### src/rtl/tdm_demux_rx_if.sv
// Bundles the serial slot stream and the parallel frame outputs of tdm_demux_rx.
// The master drives the slot stream; the slave is the receiver.
`default_nettype none

interface tdm_demux_rx_if #(
  parameter int CHANNELS = 4,
  parameter int WIDTH    = 8
);
  logic                      in_valid;
  logic [WIDTH-1:0]          in_data;
  logic                      in_sof;
  logic [CHANNELS*WIDTH-1:0] out_data;
  logic                      out_valid;
  logic                      frame_err;
  logic                      locked;

  modport master (
    output in_valid, in_data, in_sof,
    input  out_data, out_valid, frame_err, locked
  );

  modport slave (
    input  in_valid, in_data, in_sof,
    output out_data, out_valid, frame_err, locked
  );
endinterface

`default_nettype wire

### src/rtl/tdm_demux_rx.sv
// TDM demultiplexing receiver: collects one word per slot after a start-of-frame
// marker and publishes the whole frame at once with a one-cycle strobe.
`default_nettype none

module tdm_demux_rx #(
  parameter int CHANNELS = 4,
  parameter int WIDTH    = 8
) (
  input  logic          clk,
  input  logic          rst_n,
  tdm_demux_rx_if.slave bus
);
  localparam int SW = $clog2(CHANNELS);
  localparam logic [SW-1:0] LAST_SLOT = SW'(CHANNELS - 1);
  localparam logic [SW-1:0] SLOT_ONE  = SW'(1);

  localparam logic [0:0] S_HUNT    = 1'b0;
  localparam logic [0:0] S_COLLECT = 1'b1;

  logic [0:0]                state_q, state_d;
  logic [SW-1:0]             slot_q, slot_d;
  logic [CHANNELS*WIDTH-1:0] shadow_q;
  logic [CHANNELS*WIDTH-1:0] out_data_q, out_data_d;
  logic                      out_valid_q;
  logic                      frame_err_q;

  logic          store;
  logic          publish;
  logic          err;
  logic [SW-1:0] wr_idx;

  always_ff @(posedge clk or negedge rst_n) begin
    if (!rst_n) begin
      state_q <= S_HUNT;
    end else begin
      state_q <= state_d;
    end
  end

  always_comb begin
    state_d = state_q;
    slot_d  = slot_q;
    if (bus.in_valid) begin
      case (state_q)
        S_HUNT: begin
          if (bus.in_sof) begin
            state_d = S_COLLECT;
            slot_d  = SLOT_ONE;
          end
        end
        S_COLLECT: begin
          if (bus.in_sof) begin
            slot_d = SLOT_ONE;
          end else if (slot_q == '0) begin
            state_d = S_HUNT;
            slot_d  = '0;
          end else if (slot_q == LAST_SLOT) begin
            slot_d = '0;
          end else begin
            slot_d = slot_q + SLOT_ONE;
          end
        end
        default: begin
          state_d = S_HUNT;
          slot_d  = '0;
        end
      endcase
    end
  end

  // A marker always restarts the frame at slot 0, whether aligned or not.
  always_comb begin
    store   = 1'b0;
    publish = 1'b0;
    err     = 1'b0;
    wr_idx  = bus.in_sof ? '0 : slot_q;
    if (bus.in_valid) begin
      case (state_q)
        S_HUNT: begin
          store = bus.in_sof;
        end
        S_COLLECT: begin
          if (bus.in_sof) begin
            store = 1'b1;
            err   = (slot_q != '0);
          end else if (slot_q == '0) begin
            err = 1'b1;
          end else begin
            store   = 1'b1;
            publish = (slot_q == LAST_SLOT);
          end
        end
        default: begin
          store = 1'b0;
        end
      endcase
    end
  end

  always_comb begin
    out_data_d = shadow_q;
    out_data_d[(CHANNELS-1)*WIDTH +: WIDTH] = bus.in_data;
  end

  always_ff @(posedge clk or negedge rst_n) begin
    if (!rst_n) begin
      slot_q      <= '0;
      shadow_q    <= '0;
      out_data_q  <= '0;
      out_valid_q <= 1'b0;
      frame_err_q <= 1'b0;
    end else begin
      slot_q      <= slot_d;
      out_valid_q <= publish;
      frame_err_q <= err;
      if (store) begin
        shadow_q[int'(wr_idx)*WIDTH +: WIDTH] <= bus.in_data;
      end
      if (publish) begin
        out_data_q <= out_data_d;
      end
    end
  end

  assign bus.out_data  = out_data_q;
  assign bus.out_valid = out_valid_q;
  assign bus.frame_err = frame_err_q;
  assign bus.locked    = (state_q == S_COLLECT);
endmodule

`default_nettype wire

### src/flat_wrapper.sv
// flat-port wrapper written by rule: the top's interface ports become plain ports
module tdm_demux_rx_flat 
#(
  parameter int CHANNELS = 4,
  parameter int WIDTH    = 8
)
  (clk, rst_n, bus_in_valid, bus_in_data, bus_in_sof, bus_out_data, bus_out_valid, bus_frame_err, bus_locked);
  tdm_demux_rx_if #(.CHANNELS(CHANNELS), .WIDTH(WIDTH)) bus_i ();
  input  logic clk;
  input  logic rst_n;
  input wire logic [$bits(bus_i.in_valid)-1:0] bus_in_valid;
  input wire logic [$bits(bus_i.in_data)-1:0] bus_in_data;
  input wire logic [$bits(bus_i.in_sof)-1:0] bus_in_sof;
  output wire logic [$bits(bus_i.out_data)-1:0] bus_out_data;
  output wire logic [$bits(bus_i.out_valid)-1:0] bus_out_valid;
  output wire logic [$bits(bus_i.frame_err)-1:0] bus_frame_err;
  output wire logic [$bits(bus_i.locked)-1:0] bus_locked;
  assign bus_i.in_valid = bus_in_valid;
  assign bus_i.in_data = bus_in_data;
  assign bus_i.in_sof = bus_in_sof;
  assign bus_out_data = bus_i.out_data;
  assign bus_out_valid = bus_i.out_valid;
  assign bus_frame_err = bus_i.frame_err;
  assign bus_locked = bus_i.locked;
  tdm_demux_rx #(.CHANNELS(CHANNELS), .WIDTH(WIDTH)) u_core (.clk(clk), .rst_n(rst_n), .bus(bus_i));
endmodule
### config.mk
export PLATFORM = asap7
export DESIGN_NAME = tdm_demux_rx_flat
export DESIGN_NICKNAME = d
export VERILOG_FILES = /design/src/rtl/tdm_demux_rx_if.sv /design/src/rtl/tdm_demux_rx.sv /design/src/flat_wrapper.sv
export SDC_FILE = /design/constraint.sdc
export NUM_CORES = 1
export LEC_CHECK = 0
export ABC_AREA = 1
export BUFFER_PORTS_ARGS = -buffer_cell BUFx2_ASAP7_75t_R
export CAP_MARGIN = 10
export CORE_MARGIN = 1.5
export CORE_UTILIZATION = 63
export CORNER = BC
export CTS_CLUSTER_DIAMETER = 30
export CTS_CLUSTER_SIZE = 25
export DETAILED_ROUTE_END_ITERATION = 8
export GPL_TIMING_DRIVEN = 0
export PLACE_DENSITY = 0.87
export SKIP_CTS_REPAIR_TIMING = 1
export SLEW_MARGIN = 20
export SYNTH_ARGS = -nofsm -noshare
export SYNTH_HDL_FRONTEND = slang
export SYNTH_SLANG_ARGS = --single-unit
### constraint.sdc
# times in ps, capacitances in fF
create_clock -name clk -period 250 [get_ports clk]
set_input_delay 50 -clock clk [delete_from_list [all_inputs] [get_ports clk]]
set_output_delay 50 -clock clk [all_outputs]
set_load 0.5 [all_outputs]
==> results of run 1 <==
==> flip-flops by register name (all words and copies together), names as in the netlist <==
name / flops
u_core.bus.out_valid: 1
u_core.bus.out_data: 32
u_core.bus.frame_err: 1
u_core.bus.locked: 1
u_core.shadow_q: 24
u_core.slot_q: 2
==> where the power goes <==
| part | switching (mW) | internal, mW | total [mW] |
|---|---|---|---|
| combinational | 0.495 | 0.298 | 0.793 |
| clock | 0.136 | 0.138 | 0.273 |
| sequential | 0.0525 | 0.583 | 0.635 |
| total | 0.683 | 1.02 | 1.70 |
==> routing by layer <==
| metal | vias to the layer above | global-route usage, % | part of all wire, % |
|---|---|---|---|
| M1 | 1201 | - | - |
| M2 | 1699 | 16.9 | 33 |
| M5 | 0 | 2.71 | 3.1 |
| M7 | - | 0 | 0 |
| M6 | 0 | 0 | 0 |
| M3 | 207 | 17.4 | 52 |
| M4 | 35 | 3.13 | 12 |
==> cell type report <==
type                            instances  share of cell area [%]
Sequential cell                        61                    39.2
Multi-Input combinational cell        184                    36.7
Timing Repair Buffer                   45                    5.57
Inverter                               66                    4.97
Tie cell                               61                    4.53
Tap cell                               64                    3.17
Buffer                                 19                    3.14
Clock buffer                           13                    2.42
Clock inverter                          2                   0.272
==> layout by cell type, fill, tap and decap left out, types with 5 or more instances in the layout <==
cell         count
BUFx2           64
INVx1           64
NOR2x1          51
NAND2x1          5
AND3x1           8
AOI21x1         49
NOR3x1          51
TIEHIx1         61
BUFx3            5
DFFASRHQNx1     61
AO21x1          11
==> worst max-delay path: cells and delay by family, from the launching register on <==
family                 cells  cell delay [ps]
flip-flops                 1               64
buffers and inverters      2               35
==> per-stage QoR <==
stage / util [%] / hold WS (ps) / cell area, um2 / cells
final: 77.0 / 24.7 / 58.9 / 515
after global routing: 77.0 / 21.7 / 58.9 / 515
after CTS: 77.0 / 23.7 / 58.9 / 515
after detailed placement: 75.0 / 48.2 / 57.4 / 500
after global placement: 75.0 / 47.8 / 57.4 / 500
after floorplan: - / 33.1 / 52.2 / 391
==> cell families after synthesis <==
kind of cell	synth area share [%]
other	0.0882
AOI/OAI and AO/OA	13.7
DFF	46.6
and+or+nand+nor	29.9
buffers and inverters	9.64
==> final timing paths <==
kind / endpoint / slack (ps) / cells after the start
worst max-delay path: bus_locked / 56 / 2
worst min-delay path: u_core.shadow_q[8] / 25 / 3
worst max register to register: u_core.shadow_q[12] / 74 / 6
worst min register to register: u_core.bus.out_data[16] / 48 / 3
max in group asynchronous: u_core.bus.out_data[15] / 166 / 1
min in group asynchronous: u_core.bus.out_data[26] / 38 / 1
==> out/summary.txt, run 1 <==
synth unique cells - 21
final period utilization - 77.7%
MaxCap Viol Count - 0
Netlist Area Pre-Place - 49.6 um2
DR WL/cell - 1.72 um
placer congestion estimate - 0.540
Die Ht - 11.9 um
Top-Level Pins - 47
CP arrival - 144 ps
htree depth - 3
minimum clock period after layout - 194 ps
clk_skew - 4.56 ps
maximum number of pins on one net before global-route repair - 62
clk sinks - 61
WL M2 - 293 um
Multi-input gate area - 21.6 um2
# nets final - 459
Crit-path slowest cell - DFFASRHQNx1
Crit path largest cell delay - 64 ps
Mapped Cells - 331
max_slew headroom - 36.5%
TNS Setup - 0 ps
Hold Path Origin - bus_in_data[0]
clock root cell - BUFx2
Yosys warning count - 1
Die W - 11.9 um
CTS Buf Count - 9
Worst setup EP type - output port
ys async rst share - 100%
Avg Cell Area, Syn - 0.150 um2
CTS max path bufs - 2
core box area - 76.5 um2
Vias - 3142
Residual DRC - 0
Die Area - 141 um2
post-synth top area share - 46.6%
critical path startpoint category - flop
sequential area share after synthesis - 46.6%
Total Routed Length - 885 um
Commonest cells post-synth - 64 x INVx1, 61 x DFFASRHQNx1, 51 x NOR2x1, 51 x NOR3x1, 49 x AOI21x1
vias in the first global route - 3051
initial drt markers - 97
storage element area - 23.1 um2
area delta synth->final - 18.9%
first-pass GRT wire length - 1450 um
Routed M4 length - 107 um
WP data required - 200 ps
ANT nets after route - 0
crit path cell chain - INVx1 > BUFx2
CP Class - reg2out
outcome - finished clean
initial core utilization - 64.8%
TritonCTS clock tree - built
count leader, synth - INVx1
GRT Total Usage - 8.22%
HPWL Detailed - 670 um
Final Power - 1.70 mW
fillers - 402
Slew @ Worst Pin - 203 ps
Slew Viols, Final - 0
Inserted Diodes - 0
Final Hold Viols - 0
FF-to-FF Start - u_core.bus.locked
Yosys top cell by area - DFFASRHQNx1
top_reg_cell synth - DFFASRHQNx1
Worst Setup SP - u_core.bus.locked
Synth Register Bits - 61
PwrDens - 28900 mW/mm2
M3 wire length - 456 um
grt total ovfl - 0
FP Rows - 32
RSZ-0062 raised after global routing - no
fraction of layout cells with a size suffix above 1 - 19.5%
drt pass-1 iters - 2
Max Fclk - 5.15 GHz
HP Class - in2reg
pre-CTS WS - 71.8 ps
Worst-Skew Late Latency - 46 ps
CP Max Fanout - 5
VDD IR max - 6.94 mV
P_leak - 23.0 nW
Reg clk slew, reported paths - 24 ps
port bufs - 45
Via-to-Cell Ratio - 6.10
worst setup margin - 55.8 ps
synth top area cells - DFFASRHQNx1 47%, NOR3x1 16%, AOI21x1 12%, NOR2x1 9.0%, INVx1 5.6%
Final Setup Violations - 0
(Power assumes the default switching activity.)
==> run 2: changes to the inputs <==
--- a/config.mk
+++ b/config.mk
@@ -5,17 +5,17 @@
 export SDC_FILE = /design/constraint.sdc
 export NUM_CORES = 1
 export LEC_CHECK = 0
-export ABC_AREA = 1
+export ABC_AREA = 0
 export BUFFER_PORTS_ARGS = -buffer_cell BUFx2_ASAP7_75t_R
 export CAP_MARGIN = 10
 export CORE_MARGIN = 1.5
-export CORE_UTILIZATION = 63
+export CORE_UTILIZATION = 57
 export CORNER = BC
 export CTS_CLUSTER_DIAMETER = 30
 export CTS_CLUSTER_SIZE = 25
 export DETAILED_ROUTE_END_ITERATION = 8
 export GPL_TIMING_DRIVEN = 0
-export PLACE_DENSITY = 0.87
+export PLACE_DENSITY = 0.81
 export SKIP_CTS_REPAIR_TIMING = 1
 export SLEW_MARGIN = 20
 export SYNTH_ARGS = -nofsm -noshare
==> constraint.sdc (replaced) <==
# times in ps, capacitances in fF
create_clock -name clk -period 200 [get_ports clk]
set_input_delay 40 -clock clk [delete_from_list [all_inputs] [get_ports clk]]
set_output_delay 40 -clock clk [all_outputs]
set_load 0.5 [all_outputs]
==> out/summary.txt, run 2 <==
outcome - finished clean
Avg Cell Area, Syn - 0.160 um2 (+6.9%)
grt total ovfl - 0 (unchanged)
Total Routed Length - 650 um (-27%)
clk_skew - 3.42 ps (-1.13 ps)
Final Setup Violations - 0 (unchanged)
core box area - 66.5 um2 (-13%)
Crit-path slowest cell - DFFASRHQNx1
# nets final - 374 (-19%)
TritonCTS clock tree - built
Finished Cell Area - 48.4 um2 (-18%)
Die Area - 127 um2 (-10%)
drt pass-1 iters - 4 (+2)
Synth Register Bits - 61 (unchanged)
Max Fclk - 5.11 GHz
CTS Buf Count - 9 (unchanged)
GRT Total Usage - 6.72% (-1.5 points)
Crit path largest cell delay - 58 ps (-6 ps)
MaxCap Viol Count - 0 (unchanged)
Slew @ Worst Pin - 186 ps (-17.0 ps)
maximum number of pins on one net before global-route repair - 62 (unchanged)
critical path startpoint category - flop
Yosys top cell by area - DFFASRHQNx1
Mapped Cells - 243 (-27%)
fraction of layout cells with a size suffix above 1 - 37.6% (+18 points)
CP Class - reg2reg
clk sinks - 61 (unchanged)
first-pass GRT wire length - 1040 um (-28%)
vias in the first global route - 2219 (-27%)
CP dominant cell by count - BUFx6f
final period utilization - 97.8%
synth unique cells - 21 (unchanged)
ANT nets after route - 0 (unchanged)
HPWL Detailed - 484 um (-28%)
Largest register FFs - 32 (unchanged)
delay-heaviest family, CP - buffers and inverters
ys async rst share - 100% (unchanged)
P_leak - 23.2 nW (+0.67%)
post-synth top area share - 59.4% (+13 points)
htree depth - 3 (unchanged)
Reg clk slew, reported paths - 24 ps (about the same)
Worst-Skew Late Latency - 44 ps (-2 ps)
Slew Viols, Final - 0 (unchanged)
port bufs - 45 (unchanged)
Netlist Area Pre-Place - 38.9 um2 (-21%)
sequential area share after synthesis - 59.4% (+13 points)
synth top area cells - DFFASRHQNx1 59%, OA21x2 13%, NAND2x1 11%, INVx1 4.3%, AO21x1 2.5%
PwrDens - 36100 mW/mm2 (+25%)
Vias - 2441 (-22%)
Commonest cells post-synth - 61 x DFFASRHQNx1, 50 x NAND2x1, 49 x OA21x2, 38 x INVx1, 11 x AO21x1
VDD IR max - 7.05 mV (+1.6%)
HP Class - in2reg
top_reg_cell synth - DFFASRHQNx1
Die W - 11.3 um (-5.1%)
Final Hold Viols - 0 (unchanged)
Crit path buffers/inverters - 5 (+3)
clock root cell - BUFx2
Hold Slack - 11.6 ps (-13.2 ps)
initial core utilization - 58.6% (-6.3 points)
placer congestion estimate - 0.518 (-4.1%)
RSZ-0062 raised after global routing - no
CTS max path bufs - 2 (unchanged)
minimum clock period after layout - 196 ps
CP arrival - 226 ps (+81 ps)
area delta synth->final - 24.5%
Top-Level Pins - 47 (unchanged)
commonest non-fill, non-tap cells in the layout - 61 x DFFASRHQNx1, 61 x TIEHIx1, 59 x BUFx2, 50 x NAND2x1, 49 x OA21x2
Residual DRC - 0 (unchanged)
count leader, synth - DFFASRHQNx1
Via-to-Cell Ratio - 5.72 (-6.3%)
Die Ht - 11.3 um (-5.1%)
Worst setup EP type - flop
initial drt markers - 85 (-12%)
crit path cell chain - INVx4 > NAND2x2 > OR4x1 > BUFx6f > INVx5 > BUFx12f > BUFx6f > OA21x2
Yosys warning count - 1 (unchanged)
Inserted Diodes - 0 (unchanged)
FP Rows - 30 (-6.3%)
DR WL/cell - 1.52 um (-11%)
WP data required - 230 ps (+30 ps)
CP Max Fanout - 10 (+5)
placed cell area - 46.6 um2 (-19%)
max_slew headroom - 41.8% (+5.3 points)
[run 2: cell count changes after synthesis, moves of 26 or more]
| cell | change |
|---|---|
| INVx1 | -26 |
| NAND2x1 | +45 |
| NOR2x1 | -51 |
| NOR3x1 | -51 |
| AOI21x1 | -48 |
| OA21x2 | +49 |
[run 2: layout make-up]
cell class / instances / area (um2)
buffer: 12 / 1.71
clock buffer: 14 / 1.44
clock inverter: 2 / 0.160
fill: 361 / 18.0
inverter: 40 / 1.85
multi-input combinational: 128 / 12.1
sequential: 61 / 23.1
tap: 60 / 1.75
tie: 61 / 2.67
timing repair buffer: 49 / 3.63
[run 2: stage by stage]
step | setup WS (ps) | TNS, ps | power, mW | instances | util, %
after floorplan | 15.5 | 0 | 1.23 | 303 | -
after global placement | 6.90 | 0 | 1.42 | 408 | 70.1
after detailed placement | 4.23 | 0 | 1.43 | 408 | 70.1
after CTS | -0.0570 | -0.0570 | 1.75 | 424 | 72.5
after global routing | 1.30 | 0 | 1.81 | 427 | 72.9
final | 4.43 | 0 | 1.75 | 427 | 72.9
[run 2: worst paths after layout]
kind / endpoint / slack (ps) / depth (start not counted) / startpoint
worst max-delay path: u_core.bus.out_data[13] / 4 / 8 / u_core.bus.locked
worst max register to register: u_core.bus.out_data[13] / 4 / 8 / u_core.bus.locked
max in group asynchronous: u_core.bus.frame_err / 134 / 1 / rst_n
worst min register to register: u_core.bus.out_data[16] / 46 / 2 / u_core.shadow_q[16]
min in group asynchronous: u_core.bus.out_data[21] / 32 / 1 / rst_n
worst min-delay path: u_core.shadow_q[22] / 12 / 2 / bus_in_data[6]
[run 2: layer usage]
layer  up-vias  wire length, um  GRT usage (%)
M4          35               69           2.38
M1         929                -              -
M7           -                0              0
M6           0                0              0
M3         162              317           12.8
M2        1315              233           14.7
M5           0               30           3.29
[run 2: report_power, final]
group	internal (mW)	leakage (nW)	switching (mW)	total, mW
clock	0.167	1.20	0.165	0.332
sequential	0.731	7.28	0.105	0.836
combinational	0.351	14.7	0.232	0.582
total	1.25	23.2	0.501	1.75
[run 2: logic make-up (layout without fill, tap and decap cells)]
group,count (synthesis),in the layout,share of synthesized area [%]
flops,61,61,59.4
other cells,1,61,0.112
compound gates,63,63,16.2
buf+inv,53,117,9.36
simple gates,65,65,14.9
==> run 3: changes to the inputs <==
--- a/config.mk
+++ b/config.mk
@@ -6,16 +6,16 @@
 export NUM_CORES = 1
 export LEC_CHECK = 0
 export ABC_AREA = 0
-export BUFFER_PORTS_ARGS = -buffer_cell BUFx2_ASAP7_75t_R
 export CAP_MARGIN = 10
 export CORE_MARGIN = 1.5
-export CORE_UTILIZATION = 57
+export CORE_UTILIZATION = 62
 export CORNER = BC
 export CTS_CLUSTER_DIAMETER = 30
 export CTS_CLUSTER_SIZE = 25
 export DETAILED_ROUTE_END_ITERATION = 8
+export DONT_BUFFER_PORTS = 1
 export GPL_TIMING_DRIVEN = 0
-export PLACE_DENSITY = 0.81
+export PLACE_DENSITY = 0.8
 export SKIP_CTS_REPAIR_TIMING = 1
 export SLEW_MARGIN = 20
 export SYNTH_ARGS = -nofsm -noshare
==> out/summary.txt, run 3 (synthesis results as in run 2) <==
Largest register FFs - 32 (unchanged)
TNS Setup - 0 ps (unchanged)
fraction of layout cells with a size suffix above 1 - 31.2% (-6.4 points)
HP Class - in2reg
Total Routed Length - 699 um (+7.5%)
Hold Crit Depth - 2 (unchanged)
CTS Buf Count - 9 (unchanged)
placed cell area - 43.2 um2 (-7.3%)
CP Class - reg2reg
minimum clock period after layout - 196 ps (+0.119 ps)
Worst Hold Path EP - u_core.bus.out_data[24]
r2r setup slk - 4 ps (about the same)
placer congestion estimate - 0.524 (+1.2%)
Max Fclk - 5.11 GHz (about the same)
GRT Total Usage - 6.96% (+0.25 points)
Die W - 10.9 um (-3.0%)
port bufs - 0 (-100%)
vias in the first global route - 2032 (-8.4%)
initial core utilization - 65.3% (+6.8 points)
# nets final - 340 (-9.1%)
Slew @ Worst Pin - 196 ps (+10.2 ps)
MaxCap Viol Count - 0 (unchanged)
Via-to-Cell Ratio - 6.17 (+8.0%)
clk_skew - 3.23 ps (-0.189 ps)
FP Rows - 28 (-6.7%)
Final Setup Violations - 0 (unchanged)
Vias - 2401 (-1.6%)
initial drt markers - 25 (-71%)
PwrDens - 35600 mW/mm2 (-1.4%)
core box area - 59.6 um2 (-10%)
critical path startpoint category - flop
WP data required - 231 ps (about the same)
grt total ovfl - 0 (unchanged)
TritonCTS clock tree - built
Residual DRC - 0 (unchanged)
Worst-Skew Late Latency - 44 ps (about the same)
commonest non-fill, non-tap cells in the layout - 61 x DFFASRHQNx1, 61 x TIEHIx1, 50 x NAND2x1, 49 x OA21x2, 38 x INVx1
FF-to-FF Start - u_core.bus.locked
htree depth - 3 (unchanged)
fillers - 305 (-16%)
first-pass GRT wire length - 1040 um (-0.29%)
P_leak - 21.9 nW (-5.4%)
clock root cell - BUFx2
Inserted Diodes - 0 (unchanged)
Final Hold Viols - 0 (unchanged)
maximum number of pins on one net before global-route repair - 62 (unchanged)
ANT nets after route - 0 (unchanged)
Worst setup EP type - flop
Slew Viols, Final - 0 (unchanged)
final period utilization - 97.8% (about the same)
Final Power - 1.64 mW (-6.3%)
HPWL Detailed - 481 um (-0.56%)
Die Area - 119 um2 (-6.0%)
r2r endpoint - u_core.bus.out_data[19]
CP Max Fanout - 10 (unchanged)
R2R depth - 8 (unchanged)
VDD IR max - 6.81 mV (-3.5%)
Hold Path Origin - bus_in_data[0]
Finished Cell Area - 46.1 um2 (-4.9%)
clk sinks - 61 (unchanged)
DR WL/cell - 1.80 um (+18%)
CTS max path bufs - 2 (unchanged)
max_slew headroom - 38.6% (-3.2 points)
drt pass-1 iters - 3 (-1)
RSZ-0062 raised after global routing - yes
Top-Level Pins - 47 (unchanged)
CP arrival - 227 ps (about the same)
Reg clk slew, reported paths - 22 ps (-2 ps)
outcome - finished clean
Die Ht - 10.9 um (-3.0%)
area delta synth->final - 18.3%
run 3: changes by cell type in the layout (fill, tap and decap cells not counted), sizes merged:
cell,before,now
BUF,75,41
run 3: critical path, stage by stage, from the launching register on:
cell and delay, ps:
DFFASRHQNx1 56, INVx4 13, NAND2x2 7, OR4x1 29
BUFx6f 18, INVx5 8, BUFx12f 16, BUFx12f 14
OA21x2 16
run 3: power breakdown:
| part | switching (mW) | internal [mW] | total, mW |
|---|---|---|---|
| clock network | 0.163 | 0.183 | 0.345 |
| registers | 0.103 | 0.731 | 0.834 |
| logic | 0.208 | 0.253 | 0.461 |
| total | 0.473 | 1.17 | 1.64 |
run 3: how the worst max path moves through the flow:
stage	cells after the start	endpoint	start	slack (ps)
2_1_floorplan	8	u_core.bus.out_data[10]	u_core.bus.locked	16
3_3_place_gp	8	u_core.bus.out_data[5]	u_core.bus.locked	7
3_5_place_dp	8	u_core.bus.out_data[6]	u_core.bus.locked	5
4_1_cts	8	u_core.bus.out_data[13]	u_core.bus.locked	0.5
5_1_grt	8	u_core.bus.out_data[19]	u_core.bus.locked	1
6_report	8	u_core.bus.out_data[19]	u_core.bus.locked	4
run 3: cell type report:
class | instances | area, um2 | share of cell area, %
buffer | 13 | 1.91 | 4.15
multi-input combinational | 128 | 12.1 | 26.3
clock buffer | 14 | 1.55 | 3.36
clock inverter | 2 | 0.146 | 0.317
tap | 56 | 1.63 | 3.55
inverter | 40 | 1.85 | 4.02
timing repair buffer | 14 | 1.06 | 2.31
sequential | 61 | 23.1 | 50.2
tie | 61 | 2.67 | 5.79
run 3: per-stage QoR:
stage | util [%] | setup slack (ps) | hold WS (ps) | std cells
6_report | 77.3 | 4.31 | 5.62 | 389
5_1_grt | 77.3 | 1.41 | 2.49 | 389
4_1_cts | 75.3 | 0.491 | -25.3 | 375
3_5_place_dp | 72.5 | 4.89 | 24.5 | 359
3_3_place_gp | 72.5 | 7.05 | 24.5 | 359
2_1_floorplan | - | 15.5 | 23.1 | 303
run 3: routing by layer:
metal | share of wire (%) | routed length (um) | track usage, % | vias up
M1 | - | - | - | 861
M2 | 34 | 235 | 14.9 | 1337
M3 | 49 | 345 | 12.9 | 166
M4 | 11 | 80 | 2.94 | 37
M5 | 5.4 | 38 | 3.72 | 0
M6 | 0 | 0 | 0 | 0
M7 | 0 | 0 | 0 | -
